File: src/rtl/uart_tx_scheduler_if.sv
// Bundle of keyboard, host and transmitter signals for the UART TX scheduler.
// The slave modport is the scheduler itself; the master modport is whatever
// surrounds it (keyboard source, terminal host, UART transmitter).
//
// Handshake semantics:
//   kbd_valid  : one-cycle push pulse, no backpressure; bytes arriving when
//                the queue is full (and nothing leaves that cycle) are dropped.
//   host_valid : held with host_data stable until a cycle where host_valid and
//                host_ready are both 1; that rising edge is the transfer.
//   tx_start   : one-cycle pulse; tx_data stays stable until tx_busy has
//                risen and fallen again (or the busy wait times out).
interface uart_tx_scheduler_if #(
  parameter int FIFO_DEPTH = 4
);
  localparam int CW = $clog2(FIFO_DEPTH) + 1;

  logic          kbd_valid;
  logic [7:0]    kbd_data;
  logic          host_valid;
  logic [7:0]    host_data;
  logic          host_ready;
  logic          tx_start;
  logic [7:0]    tx_data;
  logic          tx_busy;
  logic          kbd_overflow;
  logic          tx_timeout;
  logic [CW-1:0] fifo_count;
  logic [1:0]    state;

  modport slave (
    input  kbd_valid, kbd_data, host_valid, host_data, tx_busy,
    output host_ready, tx_start, tx_data, kbd_overflow, tx_timeout,
           fifo_count, state
  );

  modport master (
    output kbd_valid, kbd_data, host_valid, host_data, tx_busy,
    input  host_ready, tx_start, tx_data, kbd_overflow, tx_timeout,
           fifo_count, state
  );
endinterface

File: src/rtl/uart_tx_scheduler.sv
// UART TX scheduler: merges a buffered keyboard byte stream and a held
// host (terminal response) byte stream onto one UART transmitter, with
// round-robin arbitration, a busy-rise watchdog and sticky error flags.
// The FSM state is exported on bus.state (IDLE=0, LOAD=1, WAIT_BUSY=2,
// WAIT_DONE=3).
module uart_tx_scheduler #(
  parameter int FIFO_DEPTH   = 4,
  parameter int BUSY_TIMEOUT = 16
) (
  input  logic               clk,
  input  logic               rst,
  uart_tx_scheduler_if.slave bus
);

  localparam int AW = $clog2(FIFO_DEPTH);
  localparam int CW = AW + 1;
  localparam int TW = $clog2(BUSY_TIMEOUT + 1);

  typedef enum logic [1:0] {
    IDLE      = 2'd0,
    LOAD      = 2'd1,
    WAIT_BUSY = 2'd2,
    WAIT_DONE = 2'd3
  } state_t;

  state_t        state_q;
  state_t        state_d;

  // Keyboard FIFO storage and bookkeeping
  logic [7:0]    mem [FIFO_DEPTH];
  logic [AW-1:0] wr_ptr_q;
  logic [AW-1:0] rd_ptr_q;
  logic [CW-1:0] count_q;

  // 1 when the keyboard was granted last; reset value 0 lets keyboard win
  // the first tie.
  logic          last_kbd_q;

  logic [7:0]    tx_data_q;
  logic          tx_start_q;
  logic          overflow_q;
  logic          timeout_q;
  logic [TW-1:0] tmo_cnt_q;

  logic          fifo_empty;
  logic          fifo_full;
  logic          kbd_req;
  logic          host_req;
  logic          grant_kbd;
  logic          grant_host;
  logic          timeout_hit;
  logic          push;
  logic          pop;
  logic          push_ok;
  logic          drop;

  assign fifo_empty = (count_q == '0);
  assign fifo_full  = (count_q == CW'(FIFO_DEPTH));
  assign kbd_req    = !fifo_empty;
  assign host_req   = bus.host_valid;

  // Reset blocks both the push and the host handshake.
  assign push    = bus.kbd_valid && !rst;
  assign pop     = grant_kbd && !rst;
  // A push onto a full queue still fits when the head leaves the same cycle.
  assign push_ok = push && (!fifo_full || pop);
  assign drop    = push && fifo_full && !pop;

  // Next-state, grant and watchdog decisions
  always_comb begin
    state_d     = state_q;
    grant_kbd   = 1'b0;
    grant_host  = 1'b0;
    timeout_hit = 1'b0;
    case (state_q)
      IDLE: begin
        // Nothing is handed over while the transmitter still reports busy.
        if (!bus.tx_busy) begin
          if (kbd_req && (!host_req || !last_kbd_q)) begin
            grant_kbd = 1'b1;
          end else if (host_req) begin
            grant_host = 1'b1;
          end
          if (grant_kbd || grant_host) begin
            state_d = LOAD;
          end
        end
      end
      LOAD: begin
        state_d = WAIT_BUSY;
      end
      WAIT_BUSY: begin
        if (bus.tx_busy) begin
          state_d = WAIT_DONE;
        end else if (tmo_cnt_q == TW'(BUSY_TIMEOUT - 1)) begin
          timeout_hit = 1'b1;
          state_d     = IDLE;
        end
      end
      WAIT_DONE: begin
        // Returning to IDLE is the whole action; the next grant is made
        // from IDLE one cycle later at the earliest.
        if (!bus.tx_busy) begin
          state_d = IDLE;
        end
      end
      default: begin
        state_d = IDLE;
      end
    endcase
  end

  // FSM state register
  always_ff @(posedge clk) begin
    if (rst) begin
      state_q <= IDLE;
    end else begin
      state_q <= state_d;
    end
  end

  // FIFO storage write (contents need no reset; occupancy is tracked below)
  always_ff @(posedge clk) begin
    if (push_ok) begin
      mem[wr_ptr_q] <= bus.kbd_data;
    end
  end

  // FIFO pointers and occupancy; pointers wrap naturally at the power-of-two depth
  always_ff @(posedge clk) begin
    if (rst) begin
      wr_ptr_q <= '0;
      rd_ptr_q <= '0;
      count_q  <= '0;
    end else begin
      if (push_ok) begin
        wr_ptr_q <= wr_ptr_q + 1'b1;
      end
      if (pop) begin
        rd_ptr_q <= rd_ptr_q + 1'b1;
      end
      case ({push_ok, pop})
        2'b10:   count_q <= count_q + 1'b1;
        2'b01:   count_q <= count_q - 1'b1;
        default: count_q <= count_q;
      endcase
    end
  end

  // Transmit byte, start pulse and round-robin history
  always_ff @(posedge clk) begin
    if (rst) begin
      tx_start_q <= 1'b0;
      tx_data_q  <= 8'h00;
      last_kbd_q <= 1'b0;
    end else begin
      // The pulse is high exactly during the LOAD cycle.
      tx_start_q <= (state_d == LOAD);
      if (grant_kbd) begin
        tx_data_q  <= mem[rd_ptr_q];
        last_kbd_q <= 1'b1;
      end else if (grant_host) begin
        tx_data_q  <= bus.host_data;
        last_kbd_q <= 1'b0;
      end
    end
  end

  // Busy-rise watchdog counter and sticky error flags
  always_ff @(posedge clk) begin
    if (rst) begin
      tmo_cnt_q  <= '0;
      overflow_q <= 1'b0;
      timeout_q  <= 1'b0;
    end else begin
      if (state_q == LOAD) begin
        tmo_cnt_q <= '0;
      end else if (state_q == WAIT_BUSY && !bus.tx_busy && !timeout_hit) begin
        tmo_cnt_q <= tmo_cnt_q + 1'b1;
      end
      if (drop) begin
        overflow_q <= 1'b1;
      end
      if (timeout_hit) begin
        timeout_q <= 1'b1;
      end
    end
  end

  assign bus.host_ready   = grant_host && !rst;
  assign bus.tx_start     = tx_start_q;
  assign bus.tx_data      = tx_data_q;
  assign bus.kbd_overflow = overflow_q;
  assign bus.tx_timeout   = timeout_q;
  assign bus.fifo_count   = count_q;
  assign bus.state        = state_q;

endmodule

File: src/flat_wrapper.sv
// flat-port wrapper written by rule: the top's interface ports become plain ports
module uart_tx_scheduler_flat 
#(
  parameter int FIFO_DEPTH   = 4,
  parameter int BUSY_TIMEOUT = 16
)
  (clk, rst, bus_kbd_valid, bus_kbd_data, bus_host_valid, bus_host_data, bus_tx_busy, bus_host_ready, bus_tx_start, bus_tx_data, bus_kbd_overflow, bus_tx_timeout, bus_fifo_count, bus_state);
  uart_tx_scheduler_if #(.FIFO_DEPTH(FIFO_DEPTH)) bus_i ();
  input  logic clk;
  input  logic rst;
  input wire logic [$bits(bus_i.kbd_valid)-1:0] bus_kbd_valid;
  input wire logic [$bits(bus_i.kbd_data)-1:0] bus_kbd_data;
  input wire logic [$bits(bus_i.host_valid)-1:0] bus_host_valid;
  input wire logic [$bits(bus_i.host_data)-1:0] bus_host_data;
  input wire logic [$bits(bus_i.tx_busy)-1:0] bus_tx_busy;
  output wire logic [$bits(bus_i.host_ready)-1:0] bus_host_ready;
  output wire logic [$bits(bus_i.tx_start)-1:0] bus_tx_start;
  output wire logic [$bits(bus_i.tx_data)-1:0] bus_tx_data;
  output wire logic [$bits(bus_i.kbd_overflow)-1:0] bus_kbd_overflow;
  output wire logic [$bits(bus_i.tx_timeout)-1:0] bus_tx_timeout;
  output wire logic [$bits(bus_i.fifo_count)-1:0] bus_fifo_count;
  output wire logic [$bits(bus_i.state)-1:0] bus_state;
  assign bus_i.kbd_valid = bus_kbd_valid;
  assign bus_i.kbd_data = bus_kbd_data;
  assign bus_i.host_valid = bus_host_valid;
  assign bus_i.host_data = bus_host_data;
  assign bus_i.tx_busy = bus_tx_busy;
  assign bus_host_ready = bus_i.host_ready;
  assign bus_tx_start = bus_i.tx_start;
  assign bus_tx_data = bus_i.tx_data;
  assign bus_kbd_overflow = bus_i.kbd_overflow;
  assign bus_tx_timeout = bus_i.tx_timeout;
  assign bus_fifo_count = bus_i.fifo_count;
  assign bus_state = bus_i.state;
  uart_tx_scheduler #(.FIFO_DEPTH(FIFO_DEPTH), .BUSY_TIMEOUT(BUSY_TIMEOUT)) u_core (.clk(clk), .rst(rst), .bus(bus_i));
endmodule
File: config.mk
export PLATFORM = asap7
export DESIGN_NAME = uart_tx_scheduler_flat
export DESIGN_NICKNAME = d
export VERILOG_FILES = /design/src/rtl/uart_tx_scheduler_if.sv /design/src/rtl/uart_tx_scheduler.sv /design/src/flat_wrapper.sv
export SDC_FILE = /design/constraint.sdc
export NUM_CORES = 1
export LEC_CHECK = 0
export BUFFER_PORTS_ARGS = -buffer_cell BUFx2_ASAP7_75t_R
export CORE_MARGIN = 1
export CORE_UTILIZATION = 41
export CORNER = BC
export CTS_BUF_LIST = BUFx4_ASAP7_75t_R BUFx8_ASAP7_75t_R BUFx16f_ASAP7_75t_R
export CTS_CLUSTER_SIZE = 20
export DETAILED_ROUTE_END_ITERATION = 10
export SLEW_MARGIN = 15
export SYNTH_ARGS = -nofsm -noshare
export SYNTH_HDL_FRONTEND = slang
export SYNTH_SLANG_ARGS = --single-unit
File: constraint.sdc
# times in ps, capacitances in fF
create_clock -name clk -period 165 [get_ports clk]
set_input_delay 8.25 -clock clk [delete_from_list [all_inputs] [get_ports clk]]
set_output_delay 8.25 -clock clk [all_outputs]
set_load 2 [all_outputs]
==> results of run 1 <==
-- registers in the layout, indices dropped and copies added, names as in the netlist, named ones only --
signal / cells
u_core.bus.tx_timeout: 1
u_core.wr_ptr_q: 2
u_core.bus.state: 2
u_core.bus.tx_start: 1
u_core.mem: 32
u_core.rd_ptr_q: 2
u_core.tmo_cnt_q: 5
u_core.bus.kbd_overflow: 1
u_core.last_kbd_q: 1
u_core.bus.tx_data: 8
u_core.bus.fifo_count: 3
-- per-layer routing --
layer	global-route usage	routed length, um	vias to the layer above	part of all wire
M1	-	-	1390	-
M2	0.1714	382	1798	0.43
M3	0.1486	433	140	0.48
M4	0.02036	49	29	0.055
M5	0.02750	28	0	0.031
M6	0	0	0	0
M7	0	0	-	0
-- repair_timing --
action	in CTS	in global routing
setup buffers	11	3
endpoints found under the setup margin	49	52
hold buffers	32	2
gates resized for setup	6	8
gates cloned	1	2
hold endpoints to repair	51	2
pin swaps	4	15
-- logic make-up after synthesis --
logic type             synth area share
AO/OA/AOI/OAI                    0.2573
AND/OR/NAND/NOR                  0.2134
flip-flops                       0.4218
buffers and inverters           0.09982
XOR/XNOR                       0.007733
-- through the flow --
| step | worst slack, ps | total power, uW |
|---|---|---|
| 2_1_floorplan | -19.45 | 1083 |
| 3_3_place_gp | -13.96 | 1173 |
| 3_5_place_dp | -15.82 | 1175 |
| 4_1_cts | -17.14 | 1623 |
| 5_1_grt | -22.05 | 1678 |
| 6_report | -16.95 | 1628 |
-- Yosys cell counts (all sizes together) --
library cell   n
OR2            2
OR4            4
OA22           1
NAND3          1
DFFHQN        60
AO22           1
OA211         24
INV           57
AND5           1
NAND2         24
NOR2           2
OAI21          5
AOI211         1
AND3          37
AND4           2
AOI21          5
AND2           4
AO32           3
OA21          23
AO21          39
XOR2           2
OR3           22
BUF           16
-- report_power, final --
part           internal, uW  leakage [uW]  switching, uW  total [uW]
Clock                   229       0.00128            194         423
Combinational           257        0.0268            200         458
Sequential              702       0.00976           45.4         747
-- worst register-to-register path, stage delays in order (launching register included) --
cell and delay, ps:
DFFHQNx2 43, BUFx3 17, NAND2x2 10, OA22x2 20
AO21x2 24, BUFx3 18, BUFx6f 13, AND3x1 19
AO21x1 12
-- area by class of cell --
class | count | area, um2
inverters | 57 | 2.610
clock inverters | 2 | 0.1166
well taps | 72 | 2.100
repair buffers | 125 | 10.53
clock buffers | 13 | 1.545
fillers | 530 | 42.33
multi-input cells | 204 | 20.35
flip-flops and latches | 60 | 17.53
-- path summary, 6_finish.rpt --
kind	slack [ps]	cells past startpoint	endpoint	start
hold / removal	2	4	u_core.mem[2][5]$_DFFE_PP_	bus_kbd_data[5]
setup reg to reg	-17	8	u_core.mem[2][5]$_DFFE_PP_	u_core.bus.fifo_count[1]$_SDFFE_PP0P_
hold reg to reg	36	1	u_core.bus.tx_timeout$_SDFFE_PP0P_	u_core.bus.tx_timeout$_SDFFE_PP0P_
setup / recovery	-17	5	bus_host_ready	u_core.bus.fifo_count[0]$_SDFFE_PP0P_
==> key figures, run 1 <==
Final layout
  – Final nets: 478
  – Finished Cell Area: 54.78 um2
  – Synth-to-Final Area Change: 32.06%
  – # diodes: 0
  – Utilization after layout: 0.5641
  – Commonest cells after routing, fill and taps aside: BUFx2, DFFHQNx1, INVx1
  – Most common cell after layout, fill and taps aside: BUFx2
  – Share of layout cells above drive strength 1: 0.4772
  – Non-filler cells, final: 533

Synth
  – Share of the synthesized area in the top cell type: 0.4218
  – Mapped Area: 41.48 um2
  – Sequential share of the synthesized area: 0.4218
  – Synth top area cells: DFFHQNx1, AND3x1, OA211x2, AO21x1, INVx1
  – Syn avg cell area: 0.1235 um2
  – Syn nets: 357
  – Synth Warn #: 1
  – Synth Register Bits: 60
  – Unique masters post-synth: 27
  – Synth area leader: DFFHQNx1
  – Mapped Cells: 336

GRT
  – Largest net degree at the start of global routing: 17
  – First-pass GRT wire length: 1439 um
  – Vias in the first global route: 3127
  – Total GRT Usage: 0.07548
  – GRT Residual Overflow: 0

Clock network
  – CTS Root Cell: BUFx4
  – CTS sink count: 60
  – CTS tree: done
  – Reg clk slew, reported paths: 15 ps
  – Clock Latency Late Sink: 45 ps
  – H-tree depth: 3
  – Max Root-Sink Buffers: 2
  – CTS Buf Count: 9

Setup path
  – CP max-delay cell: DFFHQNx1
  – Critical Path AT: 174 ps
  – Crit path required time: 157 ps
  – Worst-path fanout max: 2
  – Crit end category: output port
  – Crit-path max cell delay: 45 ps
  – Crit-path cells: BUFx3 > AO32x1 > BUFx3 > AND3x1 > BUFx3
  – Critical path launch point type: register
  – Bufs and invs on worst path: 3
  – Crit-path most repeated cell: BUFx3
  – CP top delay family: flip-flops
  – Crit path kind: register to output port

Floorplanning
  – I/O pins: 38
  – Die area: 145.4 um2
  – FP Rows: 36
  – Core area: 97.10 um2
  – Chip Width: 12.06 um
  – Starting density of the core: 0.4272
  – DIE HEIGHT: 12.06 um

STA
  – Final Slew Violations: 0
  – Final worst slack: -16.95 ps
  – Final setup viols: 48
  – Min Tclk post-route: 181.9 ps
  – Final hold vios: 0
  – Period utilization: 1.103
  – Clock Skew: 2.936 ps
  – Slew margin rel.: 0.7962
  – Setup_tns: -599.3 ps
  – WHS: 1.902 ps
  – Unrepaired setup endpoints after global routing: yes
  – FMAX: 5496 MHz
  – Worst-Margin Slew: 65.20 ps

Worst hold path
  – Worst Hold Class: primary input to register

Power
  – PwrDens: 29720 nW/um2
  – Peak supply drop: 8476 uV
  – Leakage: 0.03789 uW

Run status
  – Failing checks: setup timing
  – Status: finished, violations left

Placement
  – Hpwl dp: 628.6 um
  – Port Buf Inserts: 37
  – Placed insts: 467
  – Dpl cell area: 48.67 um2
  – Placer Congestion: 0.5522

Route
  – Initial DRC count: 63
  – Antenna Nets Post-Route: 0
  – DRC: 0
  – Drt total wl: 894 um
  – Vias per inst: 6.298
  – Drt wl/cell: 1.677 um
  – DRT Pass-1 Iters: 4
  – Vias after detailed routing: 3357

Run
  – Max_cap viols: 0
(Power assumes the default switching activity.)
==> inputs of run 2 (changes only) <==
Settings changed: CORE_MARGIN 1 to 0.5, CTS_CLUSTER_SIZE 20 to 14.
==> key figures, run 2 (same netlist as run 1, synthesis figures left out) <==
Route
  – DRT Pass-1 Iters: 4 (unchanged)
  – Vias after detailed routing: 3393 (+1.1%)
  – Antenna Nets Post-Route: 0 (unchanged)
  – DRC: 0 (unchanged)
  – Drt wl/cell: 1.622 um (-3.3%)
  – Drt total wl: 889 um (-0.56%)
  – Vias per inst: 6.192 (-1.7%)
  – Initial DRC count: 60 (-4.8%)

Power
  – Comb pwr share: 0.308 (+0.027)
  – Leakage: 0.03953 uW (+4.3%)
  – Switching Share: 0.2886 (+0.01851)
  – Total chip power: 1582 uW (-2.8%)
  – Sequential Power Share: 0.472 (+0.013)
  – Internal Power: 1125 uW (-5.3%)
  – Clock share of power: 0.220 (-0.040)
  – Net Sw Power: 456.6 uW (+3.8%)
  – PwrDens: 28210 nW/um2 (-5.1%)
  – Peak supply drop: 9190 uV (+8.4%)

Placement
  – Dpl ws: -11.89 ps (+3.937 ps)
  – Port Buf Inserts: 37 (unchanged)
  – Hpwl dp: 621.9 um (-1.1%)
  – Dpl cell area: 49.22 um2 (+1.1%)
  – Placer Congestion: 0.5638 (+2.1%)

Setup path
  – Critical path launch point type: register
  – Critical Path AT: 221 ps (+47 ps)
  – Crit path required time: 203 ps (+46 ps)
  – Crit path kind: register to register
  – CP max-delay cell: DFFHQNx2
  – Crit-path cells: BUFx3 > NAND2x2 > OA22x2 > AO21x2 > BUFx6f > NAND2x2 > AO21x2
  – Worst-path fanout max: 8 (+6)
  – Crit end category: register
  – Crit-path max cell delay: 44 ps (about the same)

GRT
  – GRT Residual Overflow: 0 (unchanged)
  – Total GRT Usage: 0.09206 (+0.01658)
  – First-pass GRT wire length: 1444 um (+0.35%)
  – Vias in the first global route: 3251 (+4.0%)
  – Largest net degree at the start of global routing: 18 (+1)

Final layout
  – Largest register by flop count: u_core.mem
  – Max FFs per register: 32 (unchanged)
  – Finished Cell Area: 56.07 um2 (+2.4%)
  – Synth-to-Final Area Change: 35.18%
  – # diodes: 0 (unchanged)
  – Commonest cells after routing, fill and taps aside: BUFx2, DFFHQNx1, BUFx3
  – Most common cell after layout, fill and taps aside: BUFx2
  – Share of layout cells above drive strength 1: 0.4979 (+0.02067)
  – Final nets: 491 (+2.7%)

Floorplanning
  – I/O pins: 38 (unchanged)
  – Die area: 122.3 um2 (-16%)
  – DIE HEIGHT: 11.06 um (-8.3%)
  – FP Rows: 37 (+2.8%)
  – Core area: 99.80 um2 (+2.8%)
  – Chip Width: 11.06 um (-8.3%)
  – Starting density of the core: 0.4156 (-0.01154)

STA
  – Final worst slack: -18.43 ps (-1.481 ps)
  – Worst-Margin Slew: 65.58 ps (+0.3760 ps)
  – Final hold vios: 0 (unchanged)
  – FMAX: 5452 MHz (-0.81%)
  – Final Slew Violations: 0 (unchanged)
  – Slew margin rel.: 0.7951 (-0.001175)
  – Final setup viols: 50 (+4.2%)
  – Unrepaired setup endpoints after global routing: yes
  – Min Tclk post-route: 183.4 ps (+1.481 ps)
  – Clock Skew: 3.530 ps (+0.5946 ps)
  – Period utilization: 1.112 (+0.008976)
  – Setup_tns: -585.0 ps (+14.33 ps)

Clock network
  – CTS Root Cell: BUFx4
  – CTS sink count: 60 (unchanged)
  – CTS tree: done
  – H-tree depth: 3 (unchanged)
  – Max Root-Sink Buffers: 2 (unchanged)
  – CTS Buf Count: 9 (unchanged)
  – Reg clk slew, reported paths: 15 ps (about the same)
  – Clock Latency Late Sink: 46 ps (about the same)

Run status
  – Status: finished, violations left
  – Failing checks: setup timing

Worst hold path
  – Worst Hold Class: primary input to register

Run
  – Max_cap viols: 0 (unchanged)
==> run 2: power by group through the flow <==
stage,clock [uW],sequential (uW),combinational [uW]
CTS,352,747,475
detailed placement,0,769,408
finish,348,746,487
global route,368,751,509
global placement,0,769,406
floorplan,0,768,315
==> run 2: final cells by class <==
type,instances,area (um2)
Timing Repair Buffer,139,12.06
Fill cell,550,43.73
Inverter,57,2.624
Tap cell,74,2.158
Clock buffer,9,0.9185
Sequential cell,60,17.53
Clock inverter,6,0.3791
Multi-Input combinational cell,203,20.41
==> run 2: worst max-delay path: cells and delay by family, from the launching register on <==
kind                   cells  cell delay (ps)
DFF                        1               44
and+or+nand+nor            2               23
buffers and inverters      2               36
AOI/OAI and AO/OA          3               68
==> run 2: worst paths after layout <==
kind	cells past startpoint	endpoint	slack [ps]	start
setup reg to reg	7	u_core.mem[0][1]$_DFFE_PP_	-18	u_core.bus.fifo_count[1]$_SDFFE_PP0P_
setup / recovery	7	u_core.mem[0][1]$_DFFE_PP_	-18	u_core.bus.fifo_count[1]$_SDFFE_PP0P_
hold reg to reg	1	u_core.bus.tx_timeout$_SDFFE_PP0P_	37	u_core.bus.tx_timeout$_SDFFE_PP0P_
hold / removal	4	u_core.bus.tx_data[3]$_SDFFE_PP0P_	2	bus_host_data[3]
==> run 2: repair_timing <==
item                                    in CTS  in global routing
setup buffers                               18                  7
hold buffers                                29                  3
resized for setup                           22                  4
endpoints found under the setup margin      42                 53
cloned                                       3                  0
pin swaps                                   36                 19
hold endpoints to repair                    47                  4
==> run 2: stage by stage <==
stage          hold slack (ps)    util  std cells
3_3_place_gp             30.24  0.4932        474
5_1_grt                 0.5718  0.5619        548
2_1_floorplan            14.26       -        336
6_report                 2.168  0.5619        548
4_1_cts                0.02052  0.5533        539
3_5_place_dp             30.55  0.4932        474
==> run 2: per-layer routing <==
metal  GRT usage  vias up  routed length, um
M1             -     1415                  -
M2        0.2066     1819                372
M3        0.1918      126                444
M4       0.02009       33                 50
M5       0.02826        0                 21
M6             0        0                  0
M7             0        -                  0
==> inputs of run 3 (changes only) <==
Settings changed: GPL_TIMING_DRIVEN set to 0.
==> key figures, run 3 (same netlist as run 1, synthesis figures left out) <==
Worst hold path
  – Worst Hold Class: primary input to register
  – Hold Path Sink: u_core.bus.tx_timeout$_SDFFE_PP0P_
  – WHS Path Cells: 4 (unchanged)
  – Worst hold start: rst

Final layout
  – Max FFs per register: 32 (unchanged)
  – # fillers: 541 (-1.6%)
  – Largest register by flop count: u_core.mem
  – Non-filler cells, final: 526 (-4.0%)
  – Share of layout cells above drive strength 1: 0.4823 (-0.01559)
  – Commonest cells after routing, fill and taps aside: BUFx2, DFFHQNx1, INVx1
  – Synth-to-Final Area Change: 32.58%
  – Final nets: 468 (-4.7%)
  – Most common cell after layout, fill and taps aside: BUFx2
  – # diodes: 0 (unchanged)

Route
  – Vias after detailed routing: 3331 (-1.8%)
  – DRC: 0 (unchanged)
  – Drt total wl: 916 um (+3.0%)
  – Antenna Nets Post-Route: 0 (unchanged)
  – Drt wl/cell: 1.741 um (+7.3%)
  – Vias per inst: 6.333 (+2.3%)
  – DRT Pass-1 Iters: 4 (unchanged)
  – Initial DRC count: 61 (+1.7%)

STA
  – Period utilization: 1.102 (-0.009405)
  – Unrepaired setup endpoints after global routing: yes
  – FMAX: 5498 MHz (+0.85%)
  – Final setup viols: 45 (-10%)
  – Worst-Margin Slew: 50.73 ps (-14.85 ps)
  – Final hold vios: 0 (unchanged)
  – Min Tclk post-route: 181.9 ps (-1.552 ps)
  – Clock Skew: 2.882 ps (-0.6482 ps)
  – Final Slew Violations: 0 (unchanged)
  – Setup_tns: -386.8 ps (+198.2 ps)
  – Final worst slack: -16.88 ps (+1.552 ps)
  – Slew margin rel.: 0.8415 (+0.04641)

Floorplanning
  – Chip Width: 11.06 um (unchanged)
  – Die area: 122.3 um2 (unchanged)
  – Starting density of the core: 0.4156 (unchanged)
  – Core area: 99.80 um2 (unchanged)
  – I/O pins: 38 (unchanged)
  – DIE HEIGHT: 11.06 um (unchanged)
  – FP Rows: 37 (unchanged)

Setup path
  – Crit path required time: 203 ps (about the same)
  – Critical Path AT: 219 ps (-2 ps)
  – Crit-path cells: AND4x1 > BUFx6f > AO21x2 > BUFx6f > BUFx12f > AND3x1 > OA21x2
  – Crit end category: register
  – Reg2reg path depth: 7 (unchanged)
  – Crit-path max cell delay: 45 ps (about the same)
  – Crit-path most repeated cell: BUFx6f
  – CP max-delay cell: DFFHQNx2
  – Reg-to-reg slack, setup: -17 ps (+2 ps)
  – RR Endpoint: u_core.wr_ptr_q[1]$_SDFFE_PP0P_
  – RR Startpoint: u_core.bus.state[0]$_SDFF_PP0_
  – Worst-path fanout max: 5 (-3)
  – Crit path kind: register to register
  – Critical path launch point type: register

Placement
  – Port Buf Inserts: 36 (-2.7%)
  – Hpwl dp: 613.4 um (-1.4%)
  – Placed insts: 446 (-5.9%)
  – Placer Congestion: 0.5357 (-5.0%)

Clock network
  – Clock Latency Late Sink: 46 ps (about the same)
  – CTS Buf Count: 9 (unchanged)
  – CTS Root Cell: BUFx4
  – CTS sink count: 60 (unchanged)
  – H-tree depth: 3 (unchanged)
  – CTS tree: done
  – Reg clk slew, reported paths: 15 ps (about the same)
  – Max Root-Sink Buffers: 2 (unchanged)

GRT
  – First-pass GRT wire length: 1440 um (-0.28%)
  – Largest net degree at the start of global routing: 11 (-7)
  – Vias in the first global route: 3038 (-6.6%)
  – Total GRT Usage: 0.09415 (+0.002093)
  – GRT Residual Overflow: 0 (unchanged)

Run
  – Max_cap viols: 0 (unchanged)

Power
  – Leakage: 0.03792 uW (-4.1%)
  – Total chip power: 1685 uW (+6.5%)
  – PwrDens: 30630 nW/um2 (+8.6%)
  – Peak supply drop: 9339 uV (+1.6%)

Run status
  – Failing checks: setup timing
  – Status: finished, violations left
## run 3: area by class of cell
type | count | area, um2 | area share
plain buffers | 16 | 2.012 | 0.03659
clock buffers | 13 | 1.545 | 0.02810
clock inverters | 3 | 0.2187 | 0.003977
inverters | 57 | 2.639 | 0.04799
multi-input cells | 203 | 20.34 | 0.3698
flip-flops and latches | 60 | 17.58 | 0.3197
well taps | 74 | 2.158 | 0.03924
repair buffers | 100 | 8.500 | 0.1546
## run 3: critical path, delay by kind of cell, from the launching register on
family | cells | cell delay [ps]
AO/OA/AOI/OAI | 2 | 34
buffers and inverters | 3 | 46
flip-flops | 1 | 45
AND/OR/NAND/NOR | 2 | 45
## run 3: worst max path at each step
stage                                                  to  slack (ps)  cells after the start                                  start
after floorplan           u_core.wr_ptr_q[1]$_SDFFE_PP0P_         -19                      7  u_core.bus.fifo_count[1]$_SDFFE_PP0P_
after global placement    u_core.wr_ptr_q[1]$_SDFFE_PP0P_         -29                      7  u_core.bus.fifo_count[1]$_SDFFE_PP0P_
after detailed placement  u_core.wr_ptr_q[1]$_SDFFE_PP0P_         -30                      7  u_core.bus.fifo_count[1]$_SDFFE_PP0P_
after CTS                                  bus_host_ready         -16                      4  u_core.bus.fifo_count[0]$_SDFFE_PP0P_
after global routing                       bus_host_ready         -20                      5         u_core.last_kbd_q$_SDFFE_PP0P_
final                     u_core.wr_ptr_q[1]$_SDFFE_PP0P_         -17                      7         u_core.bus.state[0]$_SDFF_PP0_
## run 3: through the flow
step                      worst slack [ps]    util  hold WS [ps]  cell area (um2)
after floorplan                     -19.45       -         14.26            41.87
after global placement              -28.93  0.4675         19.47            46.66
after detailed placement            -29.65  0.4675         19.52            46.66
after CTS                           -16.13  0.5338        0.4394            53.28
after global routing                -19.68  0.5511        0.5520            55.00
final                               -16.88  0.5511         1.239            55.00
## run 3: power breakdown
group	total (uW)	internal, uW	switching (uW)
clock network	448	236	212
registers	751	702	48.6
logic	486	281	205
total	1680	1220	466
## run 3: what timing repair did
action	CTS	global route
setup endpoints to repair	50	54
setup buffers	19	9
resized for setup	24	19
gates cloned	4	1
hold endpoints to repair	51	1
pin swaps	12	17
hold buffers	30	1
## run 3: metal layers
layer  share of wire  global-route usage  vias to the layer above  wire (um)
M7                 0                   0                        -          0
M6                 0                   0                        0          0
M5             0.026             0.03609                        0         24
M4             0.072             0.02470                       34         66
M3              0.47              0.1764                      161        428
M2              0.43              0.2253                     1766        397
M1                 -                   -                     1370          -
